[config.mk]
export PLATFORM = ihp-sg13g2
export DESIGN_NAME = oam_dma_controller
export DESIGN_NICKNAME = d
export VERILOG_FILES = /design/src/rtl/gb_mem_pkg.sv /design/src/rtl/oam_dma_controller.sv
export SDC_FILE = /design/constraint.sdc
export NUM_CORES = 1
export LEC_CHECK = 0
export BUFFER_PORTS_ARGS = -buffer_cell sg13g2_buf_1
export CORE_AREA = 30 30 159 98
export CTS_BUF_LIST = sg13g2_buf_4 sg13g2_buf_8
export DETAILED_ROUTE_END_ITERATION = 10
export DIE_AREA = 0 0 189 128
export GPL_TIMING_DRIVEN = 0
export PLACE_DENSITY = 0.65
export SETUP_SLACK_MARGIN = 0.3
export SLEW_MARGIN = 0
export SYNTH_ARGS = -nofsm -noshare
export SYNTH_HDL_FRONTEND = slang
export SYNTH_SLANG_ARGS = --single-unit
export TNS_END_PERCENT = 50
[constraint.sdc]
create_clock -name clock -period 3.9 [get_ports clock]
set_clock_uncertainty 0.2 [all_clocks]
set_input_delay 0.39 -clock clock [delete_from_list [all_inputs] [get_ports clock]]
set_output_delay 0.39 -clock clock [all_outputs]
set_load 0.05 [all_outputs]
[src/rtl/gb_mem_pkg.sv]
`default_nettype none
// ============================================================================
//  Module      : gb_mem_pkg
//  Description : Shared memory-map constants, DMA state encoding and helpers
//                for the Game Boy CPU-side memory path.
//  Revision    : 1.0 - initial release
// ============================================================================
package gb_mem_pkg;

    // DMA controller state encoding
    localparam logic [1:0] S_IDLE  = 2'd0;
    localparam logic [1:0] S_DELAY = 2'd1;
    localparam logic [1:0] S_READ  = 2'd2;
    localparam logic [1:0] S_WRITE = 2'd3;

    // Memory-map constants
    localparam logic [15:0] DMA_REG_ADDR     = 16'hFF46;
    localparam logic [7:0]  ECHO_PAGE_LO     = 8'hE0;
    localparam logic [7:0]  ECHO_OFFSET      = 8'h20;
    localparam logic [15:0] OAM_BASE_DEFAULT = 16'hFE00;

    // Value returned to the CPU when it cannot see the bus
    localparam logic [7:0]  OPEN_BUS         = 8'hFF;

    // Pages $E0-$FF alias work RAM at $C0-$DF (echo region)
    function automatic logic [7:0] remap_page(input logic [7:0] page);
        return (page >= ECHO_PAGE_LO) ? (page - ECHO_OFFSET) : page;
    endfunction

endpackage
`default_nettype wire

[src/rtl/oam_dma_controller.sv]
`default_nettype none
// ============================================================================
//  Module      : oam_dma_controller
//  Description : $FF46 OAM DMA engine. Sits between the CPU bus and the
//                memory controller; transparent while idle, owns the bus and
//                copies DMA_LENGTH bytes from page P into OAM when triggered.
//                Optional macro OAM_DMA_DONE_EN adds a one-cycle dma_done
//                pulse after a transfer completes normally.
//  Revision    : 1.0 - initial release
// ============================================================================
module oam_dma_controller
    import gb_mem_pkg::*;
#(
    parameter int unsigned  DMA_LENGTH  = 160,
    parameter logic [15:0]  OAM_BASE    = OAM_BASE_DEFAULT,
    parameter int unsigned  START_DELAY = 1
) (
    input  logic        clock,
    input  logic        reset,
    input  logic [15:0] A_cpu,
    input  logic [7:0]  Di_cpu,
    output logic [7:0]  Do_cpu,
    input  logic        rd_cpu_n,
    input  logic        wr_cpu_n,
    output logic [15:0] A_mem,
    output logic [7:0]  Do_mem,
    input  logic [7:0]  Di_mem,
    output logic        rd_mem_n,
    output logic        wr_mem_n,
    output logic        dma_active
`ifdef OAM_DMA_DONE_EN
    ,
    output logic        dma_done
`endif
);

    localparam logic [7:0] c_IDX_LAST   = 8'(DMA_LENGTH - 1);
    localparam logic [3:0] c_DELAY_LAST = 4'((START_DELAY == 0) ? 0 : (START_DELAY - 1));
    localparam logic [1:0] c_START_ST   = (START_DELAY == 0) ? S_READ : S_DELAY;

    logic [1:0]  r_state;
    logic [1:0]  w_next_state;
    logic [7:0]  r_idx;
    logic [7:0]  r_data_q;
    logic [7:0]  r_src_page;
    logic        r_wr_q;
    logic [3:0]  r_delay_cnt;

    logic        w_trigger;
    logic        w_last;
    logic        w_reg_sel;
    logic [7:0]  w_eff_page;

    // Falling edge of the CPU write strobe aimed at the DMA register
    assign w_trigger  = !wr_cpu_n && r_wr_q && (A_cpu == DMA_REG_ADDR);
    assign w_last     = (r_idx == c_IDX_LAST);
    assign w_reg_sel  = (A_cpu == DMA_REG_ADDR);
    assign w_eff_page = remap_page(r_src_page);
    assign dma_active = (r_state != S_IDLE);

    // State register; an asserted reset aborts any transfer immediately
    always_ff @(posedge clock or negedge reset) begin
        if (!reset) begin
            r_state <= S_IDLE;
        end else begin
            r_state <= w_next_state;
        end
    end

    // Next-state logic; a trigger restarts from any state and wins over completion
    always_comb begin
        w_next_state = r_state;
        case (r_state)
            S_IDLE:  w_next_state = S_IDLE;
            S_DELAY: w_next_state = (r_delay_cnt == c_DELAY_LAST) ? S_READ : S_DELAY;
            S_READ:  w_next_state = S_WRITE;
            S_WRITE: w_next_state = w_last ? S_IDLE : S_READ;
            default: w_next_state = S_IDLE;
        endcase
        if (w_trigger) begin
            w_next_state = c_START_ST;
        end
    end

    // Datapath: strobe history, source page, byte index, delay count and read latch
    always_ff @(posedge clock or negedge reset) begin
        if (!reset) begin
            r_wr_q      <= 1'b1;
            r_src_page  <= 8'h00;
            r_idx       <= 8'h00;
            r_data_q    <= 8'h00;
            r_delay_cnt <= 4'h0;
        end else begin
            r_wr_q <= wr_cpu_n;
            if (w_trigger) begin
                r_src_page  <= Di_cpu;
                r_idx       <= 8'h00;
                r_delay_cnt <= 4'h0;
            end else begin
                case (r_state)
                    S_DELAY: r_delay_cnt <= r_delay_cnt + 4'h1;
                    S_READ:  r_data_q    <= Di_mem;
                    S_WRITE: begin
                        if (!w_last) begin
                            r_idx <= r_idx + 8'h01;
                        end
                    end
                    default: ;
                endcase
            end
        end
    end

    // Bus mux: passthrough while idle, DMA-driven cycles otherwise
    always_comb begin
        A_mem    = A_cpu;
        Do_mem   = Di_cpu;
        rd_mem_n = rd_cpu_n;
        wr_mem_n = wr_cpu_n;
        Do_cpu   = w_reg_sel ? r_src_page : Di_mem;
        case (r_state)
            S_IDLE: ;
            S_DELAY: begin
                A_mem    = 16'h0000;
                Do_mem   = 8'h00;
                rd_mem_n = 1'b1;
                wr_mem_n = 1'b1;
                Do_cpu   = w_reg_sel ? r_src_page : OPEN_BUS;
            end
            S_READ: begin
                A_mem    = {w_eff_page, r_idx};
                Do_mem   = 8'h00;
                rd_mem_n = 1'b0;
                wr_mem_n = 1'b1;
                Do_cpu   = w_reg_sel ? r_src_page : OPEN_BUS;
            end
            S_WRITE: begin
                A_mem    = OAM_BASE + {8'h00, r_idx};
                Do_mem   = r_data_q;
                rd_mem_n = 1'b1;
                wr_mem_n = 1'b0;
                Do_cpu   = w_reg_sel ? r_src_page : OPEN_BUS;
            end
            default: ;
        endcase
    end

`ifdef OAM_DMA_DONE_EN
    logic r_done;

    // Completion pulse: only a final WRITE not pre-empted by a new trigger
    always_ff @(posedge clock or negedge reset) begin
        if (!reset) begin
            r_done <= 1'b0;
        end else begin
            r_done <= (r_state == S_WRITE) && w_last && !w_trigger;
        end
    end

    assign dma_done = r_done;
`endif

endmodule
`default_nettype wire
==> impl_metrics.yaml, run 1 <==
sta:
  hold_viol_final: 0
  drv_fanout: 0
  fmax_mhz: 405
  slew-limit-headroom_pct: 84.0
  setup_viol: 0
  fin_crit_sh_pct: 63.3
  fin_crit_ns: 2.47
  rsz0062_at_grt: "no"
  drv_slew: 0
  worst_pin_slew_ns: 0.401
  whs_ns: 0.113
  setup_tns_ns: 0
global_routing:
  grt_pass1_vias: 1855
  grt_max_degree: 9
  grt_overflow_total: 0
  antenna_found_initial: 0
  grt_pass1_wl_um: 13400
  grt_use_total_pct: 5.04
detailed_routing:
  drt-pass1-iter-count: 4
  viasPerCell: 5.91
  drt_iter0_markers: 117
  via_count: 1803
  avgRoutedWirePerCell_um: 29.9
  totalWireLength_um: 9120
  drtAntennaViolNets: 0
  drc: 0
logic_synthesis:
  avgSynthCellArea_um2: 15.5
  synthTopCellsByCount: "inv_1, dfrbpq_1, a22oi_1"
  ys_warn_count: 1
  yosys-top-cells-area: "dfrbpq_1, mux2_1, a22oi_1, inv_1, nor2_1"
  yosys.area.top_type: "dfrbpq_1"
  ys_ff_latch: 31
  synth_cells: 210
  synth.most_common_cell: "inv_1"
  synth_nets: 246
  mappedNetlistArea_um2: 3250
  synth.distinct_cells: 26
  synth.top_cell.area_share_pct: 46.7
  yosysSeqAreaShare_pct: 46.7
  synth_ff_type: "dfrbpq_1"
critical_path:
  cpMostUsedCell: "buf_1"
  crit_type: "reg -> out"
  rrSetupSlack_ns: 2.34
  critical_path.max_stage_delay_ns: 0.24
  r2r_end: "r_data_q[2]"
  end_kind: "output port"
  crit_chain: "buf_1 > buf_1 > nor2_1 > buf_1 > inv_1 > buf_1 > buf_1 > nor3_1 > a21oi_1 > buf_1"
  crit_buf_inv: 7
  crit_start: "r_state[1]"
  timing.critical_path.required_ns: 3.31
  rr_worst_depth: 7
  cp_max_fo: 8
  startpoint_type: "flip-flop"
  r2r_start: "r_state[1]"
  worst-path-stages: 10
  worstPathArrival_ns: 1.88
  cp_slowest_cell: "buf_1"
  crit_family: "buffers and inverters"
  endpoint: "Do_cpu[3]"
die:
  initial_core_util_pct: 39.4
  coreArea_um2: 8270
  rows: 17
  die_y_um: 128
  nWellTaps: 0
  boundaryPins: 71
  die-area_um2: 24200
  die_w_um: 189
place:
  hpwl_um: 7490
  globalplace.congestion: 0.490
  port-buffer-count: 70
layout:
  antenna_cells: 0
  nets: 342
  fillCellCount: 499
  syn2layout_area_growth_pct: 23.1
  drive_gt1_share_pct: 4.26
clock_network:
  clk_pin_slew_ns: 0.04
  clock_path_buffers: 2
  cts_resized: 0
  clock_latency_ns: 0.22
  cts_sinks: 31
  htreeDepth: 3
  hold_buffers: 0
  cts_tree: "built"
  cts_made_buffers: 9
  cts_root_buf: "buf_4"
  cts_setup_buffers: 0
power:
  power_density_nw_per_um2: 374
  p_leak_nw: 281
  peakVddDrop_v: 0.00186
min_path:
  min_path_type: "in -> reg"
job:
  maxCapViolations: 0
status:
  status: "finished clean"
## placed cells by master, fill, tap and decap left out, drive strengths merged, types with 4 or more instances in the layout
| master | n |
|---|---|
| xnor2 | 6 |
| a22oi | 19 |
| a21oi | 12 |
| buf | 105 |
| nor3 | 12 |
| nor2 | 17 |
| nand2b | 4 |
| xor2 | 4 |
| mux2 | 16 |
| o21ai | 10 |
| nand2 | 9 |
| inv | 37 |
| dfrbpq | 31 |
| nand3 | 4 |
## stage by stage
step / total power (W) / utilization (%) / cells / setup slack [ns] / cell area [um^2]
detailed placement: 0.00134 / 46.8 / 295 / 1.45 / 3870
global route: 0.00157 / 48.5 / 305 / 1.23 / 4010
CTS: 0.00151 / 48.5 / 305 / 1.41 / 4010
global placement: 0.00131 / 45.5 / 280 / 1.55 / 3760
finish: 0.00150 / 48.5 / 305 / 1.43 / 4010
floorplan: 0.00113 / - / 210 / 1.80 / 3250
## layout make-up
class / instances / area (um^2) / area share [%]
clock inverter: 1 / 5.44 / 0.136
buffer: 11 / 99.8 / 2.49
inverter: 36 / 196 / 4.89
multi-input combinational: 132 / 1440 / 35.9
sequential: 31 / 1520 / 37.9
clock buffer: 9 / 131 / 3.26
timing repair buffer: 85 / 617 / 15.4
## power by group
group / total (W) / switching (W) / internal, W
Combinational: 0.000706 / 0.000507 / 0.000199
Sequential: 0.000628 / 0.0000543 / 0.000573
Clock: 0.000164 / 0.0000787 / 0.0000850
Total: 0.00150 / 0.000640 / 0.000857
## registers in the layout, indices dropped and copies added (netlist names)
signal       cells
r_state          2
r_idx            8
r_wr_q           1
r_src_page       8
r_delay_cnt      4
r_data_q         8
## layer usage
metal   wire (um)  global-route usage, %  part of all wire, %
Metal2       5670                   14.6                   62
Metal3       3290                   6.65                   36
Metal4        166                      0                  1.8
Metal5          0                      0                    0
## worst min-delay path by stage
stage                             start            end  slack, ns  depth (start not counted)
after detailed placement    r_data_q[1]    r_data_q[1]       0.11                          1
after global placement      r_data_q[3]    r_data_q[3]       0.11                          1
after global routing           wr_cpu_n         r_wr_q       0.10                          2
final                          wr_cpu_n         r_wr_q       0.11                          2
after floorplan           r_src_page[2]  r_src_page[2]        0.1                          1
after CTS                      wr_cpu_n         r_wr_q       0.10                          2
## logic make-up after synthesis
family | after synthesis | share of synthesized area (%)
AND/OR/NAND/NOR | 62 | 17.1
buffers and inverters | 47 | 9.09
AO/OA/AOI/OAI | 44 | 13.7
flip-flops | 31 | 46.7
multiplexers | 16 | 8.93
XOR/XNOR | 10 | 4.46
No activity file was read; power rests on OpenSTA's default activity.
==> run 2, diff against run 1 <==
--- a/config.mk
+++ b/config.mk
@@ -5,13 +5,13 @@
 export SDC_FILE = /design/constraint.sdc
 export NUM_CORES = 1
 export LEC_CHECK = 0
+export ABC_AREA = 1
 export BUFFER_PORTS_ARGS = -buffer_cell sg13g2_buf_1
-export CORE_AREA = 30 30 159 98
+export CORE_AREA = 30 30 165 101
 export CTS_BUF_LIST = sg13g2_buf_4 sg13g2_buf_8
 export DETAILED_ROUTE_END_ITERATION = 10
-export DIE_AREA = 0 0 189 128
+export DIE_AREA = 0 0 195 131
 export GPL_TIMING_DRIVEN = 0
-export PLACE_DENSITY = 0.65
 export SETUP_SLACK_MARGIN = 0.3
 export SLEW_MARGIN = 0
 export SYNTH_ARGS = -nofsm -noshare
==> constraint.sdc (replaced) <==
create_clock -name clock -period 2.5 [get_ports clock]
set_clock_uncertainty 0.2 [all_clocks]
set_input_delay 0.25 -clock clock [delete_from_list [all_inputs] [get_ports clock]]
set_output_delay 0.25 -clock clock [all_outputs]
set_load 0.05 [all_outputs]
==> impl_metrics.yaml, run 2 <==
detailed_routing:
  avgRoutedWirePerCell_um: 30.2
  via_count: 2003
  wl_metal3_um: 6420
  wl_metal4_um: 27
  top_layer_used: "Metal4"
  totalWireLength_um: 10800
  drt-pass1-iter-count: 4
  wirelength_metal2_um: 4350
  drt_iter0_markers: 99
  drc: 0
  drtAntennaViolNets: 0
  viasPerCell: 5.59
layout:
  final_cells: 358
  antenna_cells: 0
  syn2layout_area_growth_pct: 23.0
  top_regs: "r_data_q: 8 flops, r_idx: 8 flops, r_src_page: 8 flops"
  drive_gt1_share_pct: 12.3
  fillCellCount: 572
  layout_commonest_cell: "buf_1"
  nets: 395
  layout_common_cells: "buf_1, o21ai_1, nand2_1, inv_1, dfrbpq_1"
  utilization_pct: 47.8
sta:
  slew-limit-headroom_pct: 87.1
  worst_pin_slew_ns: 0.324
  drv_fanout: 0
  hold_viol_final: 0
  setup_tns_ns: 0
  fin_crit_ns: 2.06
  fin_crit_sh_pct: 82.4
  drv_slew: 0
  rsz0062_at_grt: "no"
  setup_viol: 0
  fmax_mhz: 486
global_routing:
  grt_overflow_total: 0
  grt_pass1_vias: 2215
  grt_use_total_pct: 5.62
  antenna_found_initial: 0
  grt_max_degree: 9
  grt_pass1_wl_um: 15700
logic_synthesis:
  yosysSeqAreaShare_pct: 42.8
  synth.top_cell.area_share_pct: 42.8
  yosys-mux-area-fraction_pct: 0
  synth.distinct_cells: 31
  synth.most_common_cell: "o21ai_1"
  synthTopCellsByCount: "o21ai_1, nand2_1, inv_1"
  synth_ff_type: "dfrbpq_1"
  mappedNetlistArea_um2: 3550
  synth_compound_area_share_pct: 18.4
  ys_warn_count: 1
  synth_nets: 295
  yosys-top-cells-area: "dfrbpq_1, o21ai_1, nand2_1, inv_1, nand2_2"
  avgSynthCellArea_um2: 13.7
  yosys.area.top_type: "dfrbpq_1"
  synth_cells: 259
  ys_ff_latch: 31
  synth_comb_area_leader: "simple AND/OR/NAND/NOR gates"
  yosys.area_share.xor_xnor_pct: 2.04
  synthSimpleGateAreaFrac_pct: 26.7
place:
  hpwl_um: 9210
  globalplace.congestion: 0.561
  port-buffer-count: 70
  dp.cells: 344
critical_path:
  critical_path.max_stage_delay_ns: 0.29
  cpMostUsedCell: "buf_1"
  rr_worst_depth: 9
  timing.critical_path.required_ns: 2.05
  r2r_end: "r_src_page[3]"
  cp_slowest_cell: "nor2_1"
  rrSetupSlack_ns: 0.94
  worstPathArrival_ns: 1.61
  crit_chain: "nor2_1 > buf_1 > buf_1 > nand2_1 > o21ai_1 > buf_1"
  cp_max_fo: 8
  end_kind: "output port"
  startpoint_type: "flip-flop"
  r2r_start: "r_wr_q"
  crit_type: "reg -> out"
die:
  die_w_um: 195
  die_y_um: 131
  nWellTaps: 0
  coreArea_um2: 9140
  rows: 18
  boundaryPins: 71
  die-area_um2: 25500
  initial_core_util_pct: 38.8
power:
  peakVddDrop_v: 0.0193
  p_sw_w: 0.000999
  seqPwrFrac_pct: 40.5
  power_density_nw_per_um2: 514
  p_sw_share_pct: 44.5
  power.internal_w: 0.00125
  clockPowerShare_pct: 11.3
  combPwrFrac_pct: 48.1
  p_leak_nw: 318
  finalPower_w: 0.00225
job:
  maxCapViolations: 0
min_path:
  holdPathEnd: "r_src_page[3]"
  whs_path_depth: 3
  min_from: "Di_cpu[3]"
  min_path_type: "in -> reg"
clock_network:
  cts_root_buf: "buf_4"
  cts_made_buffers: 9
  clk_pin_slew_ns: 0.04
  clock_path_buffers: 2
  cts_tree: "built"
  cts_sinks: 31
  clock_latency_ns: 0.23
  htreeDepth: 3
status:
  status: "finished clean"
[run 2: how the worst max path moves through the flow]
stage,to,slack (ns),start,cells past startpoint
final,Do_mem[3],0.44,r_state[0],6
after global routing,Do_cpu[2],0.32,r_state[0],7
after CTS,Do_cpu[2],0.47,r_state[0],7
after detailed placement,Do_cpu[2],0.55,A_cpu[1],10
after global placement,Do_cpu[2],0.65,A_cpu[1],9
after floorplan,Do_cpu[0],0.92,A_cpu[6],6
[run 2: worst max-delay path: cells and delay by family, from the launching register on]
family	cells	cell delay [ns]
AND/OR/NAND/NOR	2	0.39
buffers and inverters	3	0.69
flip-flops	1	0.24
AO/OA/AOI/OAI	1	0.07
[run 2: layout make-up]
| type | instances | area [um^2] | share of cell area (%) |
|---|---|---|---|
| inverters | 37 | 216 | 4.94 |
| clock inverters | 1 | 5.44 | 0.125 |
| multi-input cells | 182 | 1670 | 38.3 |
| repair buffers | 89 | 682 | 15.6 |
| plain buffers | 9 | 145 | 3.32 |
| flip-flops and latches | 31 | 1520 | 34.7 |
| clock buffers | 9 | 131 | 2.99 |
[run 2: stage by stage]
step                      area, um^2  hold WS [ns]  worst slack, ns
after floorplan                 3550        0.0712            0.918
after global routing            4370       0.00245            0.318
after CTS                       4350       0.00269            0.470
final                           4370        0.0137            0.441
after detailed placement        4170        0.0868            0.546
after global placement          4060        0.0816            0.652
[run 2: metal layers]
metal | vias up | GRT usage, %
Metal1 | 1065 | -
Metal2 | 924 | 10.0
Metal3 | 14 | 12.1
Metal4 | 0 | 0
Metal5 | - | 0
[run 2: power by group through the flow]
stage / registers (W) / clock network [W] / logic (W)
floorplan: 0.000900 / 0 / 0.000757
global placement: 0.000913 / 0 / 0.00105
detailed placement: 0.000915 / 0 / 0.00108
CTS: 0.000909 / 0.000257 / 0.00109
global route: 0.000918 / 0.000277 / 0.00117
finish: 0.000910 / 0.000255 / 0.00108
[run 2: kinds of logic (layout without fill, tap and decap cells)]
family	Yosys count	in the layout
AO/OA/AOI/OAI	69	69
XOR/XNOR	5	5
buffers and inverters	46	145
flip-flops	31	31
AND/OR/NAND/NOR	108	108
[run 2: repair_timing]
action,in CTS,in global routing
hold endpoints to repair,3,1
setup buffers,0,0
gates resized for setup,0,0
hold buffers,3,1
==> run 3, diff against run 2 <==
--- a/config.mk
+++ b/config.mk
@@ -12,6 +12,7 @@
 export DETAILED_ROUTE_END_ITERATION = 10
 export DIE_AREA = 0 0 195 131
 export GPL_TIMING_DRIVEN = 0
+export PLACE_DENSITY = 0.66
 export SETUP_SLACK_MARGIN = 0.3
 export SLEW_MARGIN = 0
 export SYNTH_ARGS = -nofsm -noshare
==> constraint.sdc (replaced) <==
create_clock -name clock -period 1.8 [get_ports clock]
set_clock_uncertainty 0.2 [all_clocks]
set_input_delay 0.18 -clock clock [delete_from_list [all_inputs] [get_ports clock]]
set_output_delay 0.18 -clock clock [all_outputs]
set_load 0.05 [all_outputs]
==> impl_metrics.yaml, run 3 (synthesis results as in run 2) <==
critical_path:
  startpoint_type: "primary input"
  cp_max_fo: 8
  critical_path.max_stage_delay_ns: 0.16
  r2r_start: "r_state[0]"
  crit_chain: "buf_1 > nand2_2 > inv_1 > nand2_1 > nor2_2 > nand2_2 > buf_2 > buf_4 > o21ai_1 > buf_4"
  timing.critical_path.required_ns: 1.42
  end_kind: "output port"
  worstPathArrival_ns: 1.14
  crit_start: "A_cpu[1]"
  crit_type: "in -> out"
  cp_slowest_cell: "buf_4"
global_routing:
  grt_pass1_vias: 2309
  grt_max_degree: 9
  grt_use_total_pct: 5.90
  grt_overflow_total: 0
  antenna_found_initial: 0
  grt_pass1_wl_um: 16500
place:
  placed_area_um2: 4170
  globalplace.congestion: 0.568
  hpwl_um: 9230
  port-buffer-count: 70
  dp.cells: 344
  post-place-ws_ns: -0.0328
job:
  maxCapViolations: 0
layout:
  layout_commonest_cell: "buf_1"
  fin_area_um2: 5020
  layout_common_cells: "buf_1, o21ai_1, nand2_1, inv_1, buf_4"
  drive_gt1_share_pct: 24.8
  antenna_cells: 0
  nets: 420
  top_regs: "r_data_q: 8 flops, r_idx: 8 flops, r_src_page: 8 flops"
  syn2layout_area_growth_pct: 41.2
  final_cells: 383
  utilization_pct: 54.8
die:
  boundaryPins: 71
  rows: 18
  die-area_um2: 25500
  die_y_um: 131
  die_w_um: 195
  coreArea_um2: 9140
  initial_core_util_pct: 38.8
  nWellTaps: 0
detailed_routing:
  drtAntennaViolNets: 0
  drt-pass1-iter-count: 4
  drt_iter0_markers: 167
  viasPerCell: 5.83
  avgRoutedWirePerCell_um: 30.2
  via_count: 2233
  totalWireLength_um: 11600
  drc: 0
sta:
  worst_pin_slew_ns: 0.331
  drv_slew: 0
  fin_crit_ns: 1.52
  hold_viol_final: 0
  fmax_mhz: 658
  worst_slack_ns: 0.281
  slew-limit-headroom_pct: 86.8
  drv_fanout: 0
  fin_crit_sh_pct: 84.4
  setup_viol: 0
  rsz0062_at_grt: "yes"
min_path:
  min_path_type: "in -> async"
clock_network:
  clock_path_buffers: 2
  cts_made_buffers: 9
  cts_sinks: 31
  clock_latency_ns: 0.23
  clk_pin_slew_ns: 0.03
  htreeDepth: 3
  cts_tree: "built"
  cts_root_buf: "buf_4"
status:
  status: "finished clean"
power:
  peakVddDrop_v: 0.0153
  power_density_nw_per_um2: 710
  p_leak_nw: 299
-- run 3: changes by cell type in the layout (fill, tap and decap cells not counted), moves of 2 or more --
cell           delta
buf_1            -32
buf_2            +15
buf_4            +22
buf_8             +6
dfrbpq_1          -2
dfrbpq_2          +2
dlygate4sd3_1    +13
inv_1             -2
nor2_1            -2
nor2_2            +2
-- run 3: layout make-up --
type,count,area [um^2]
buffer,9,180
timing repair buffer,114,1270
clock buffer,9,131
sequential,31,1520
fill,513,4130
inverter,37,223
multi-input combinational,182,1680
clock inverter,1,5.44
-- run 3: worst paths after layout --
check                      cells past startpoint              to  slack [ns]
min in group clock                             4        r_idx[5]        0.09
setup / recovery                              10       Do_cpu[2]        0.28
max in group asynchronous                      4   r_src_page[1]        0.73
hold reg to reg                                2     r_data_q[4]        0.10
hold / removal                                 2   r_src_page[2]        0.08
setup reg to reg                               7  r_delay_cnt[3]        0.46
-- run 3: critical path: cells and delay by family --
kind	cells	cell delay, ns
buffers and inverters	5	0.50
and+or+nand+nor	4	0.30
AOI/OAI and AO/OA	1	0.13
-- run 3: report_power, final --
group | total [W] | internal (W) | switching [W]
clock | 0.000355 | 0.000184 | 0.000171
sequential | 0.00127 | 0.00118 | 0.0000820
combinational | 0.00194 | 0.000707 | 0.00123
-- run 3: timing repair --
| item | CTS | global route |
|---|---|---|
| gates resized for setup | 48 | 36 |
| endpoints found under the hold margin | 17 | 0 |
| setup buffers | 7 | 5 |
| endpoints found under the setup margin | 41 | 42 |
| pin swaps | 2 | 5 |
| hold buffers | 17 | 0 |
-- run 3: metrics by stage --
step | hold slack [ns] | TNS [ns] | power (W)
3_5_place_dp | 0.0876 | -0.119 | 0.00277
6_report | 0.0820 | 0 | 0.00356
3_3_place_gp | 0.0803 | 0 | 0.00272
4_1_cts | 0.0752 | 0 | 0.00330
2_1_floorplan | 0.0308 | 0 | 0.00230
5_1_grt | 0.0792 | 0 | 0.00372
-- run 3: layer usage --
metal / global-route usage (%) / up-vias / routed length (um)
Metal5: 0 / - / 43
Metal4: 0 / 5 / 325
Metal3: 12.3 / 66 / 6510
Metal2: 11.1 / 1042 / 4700
Metal1: - / 1120 / -
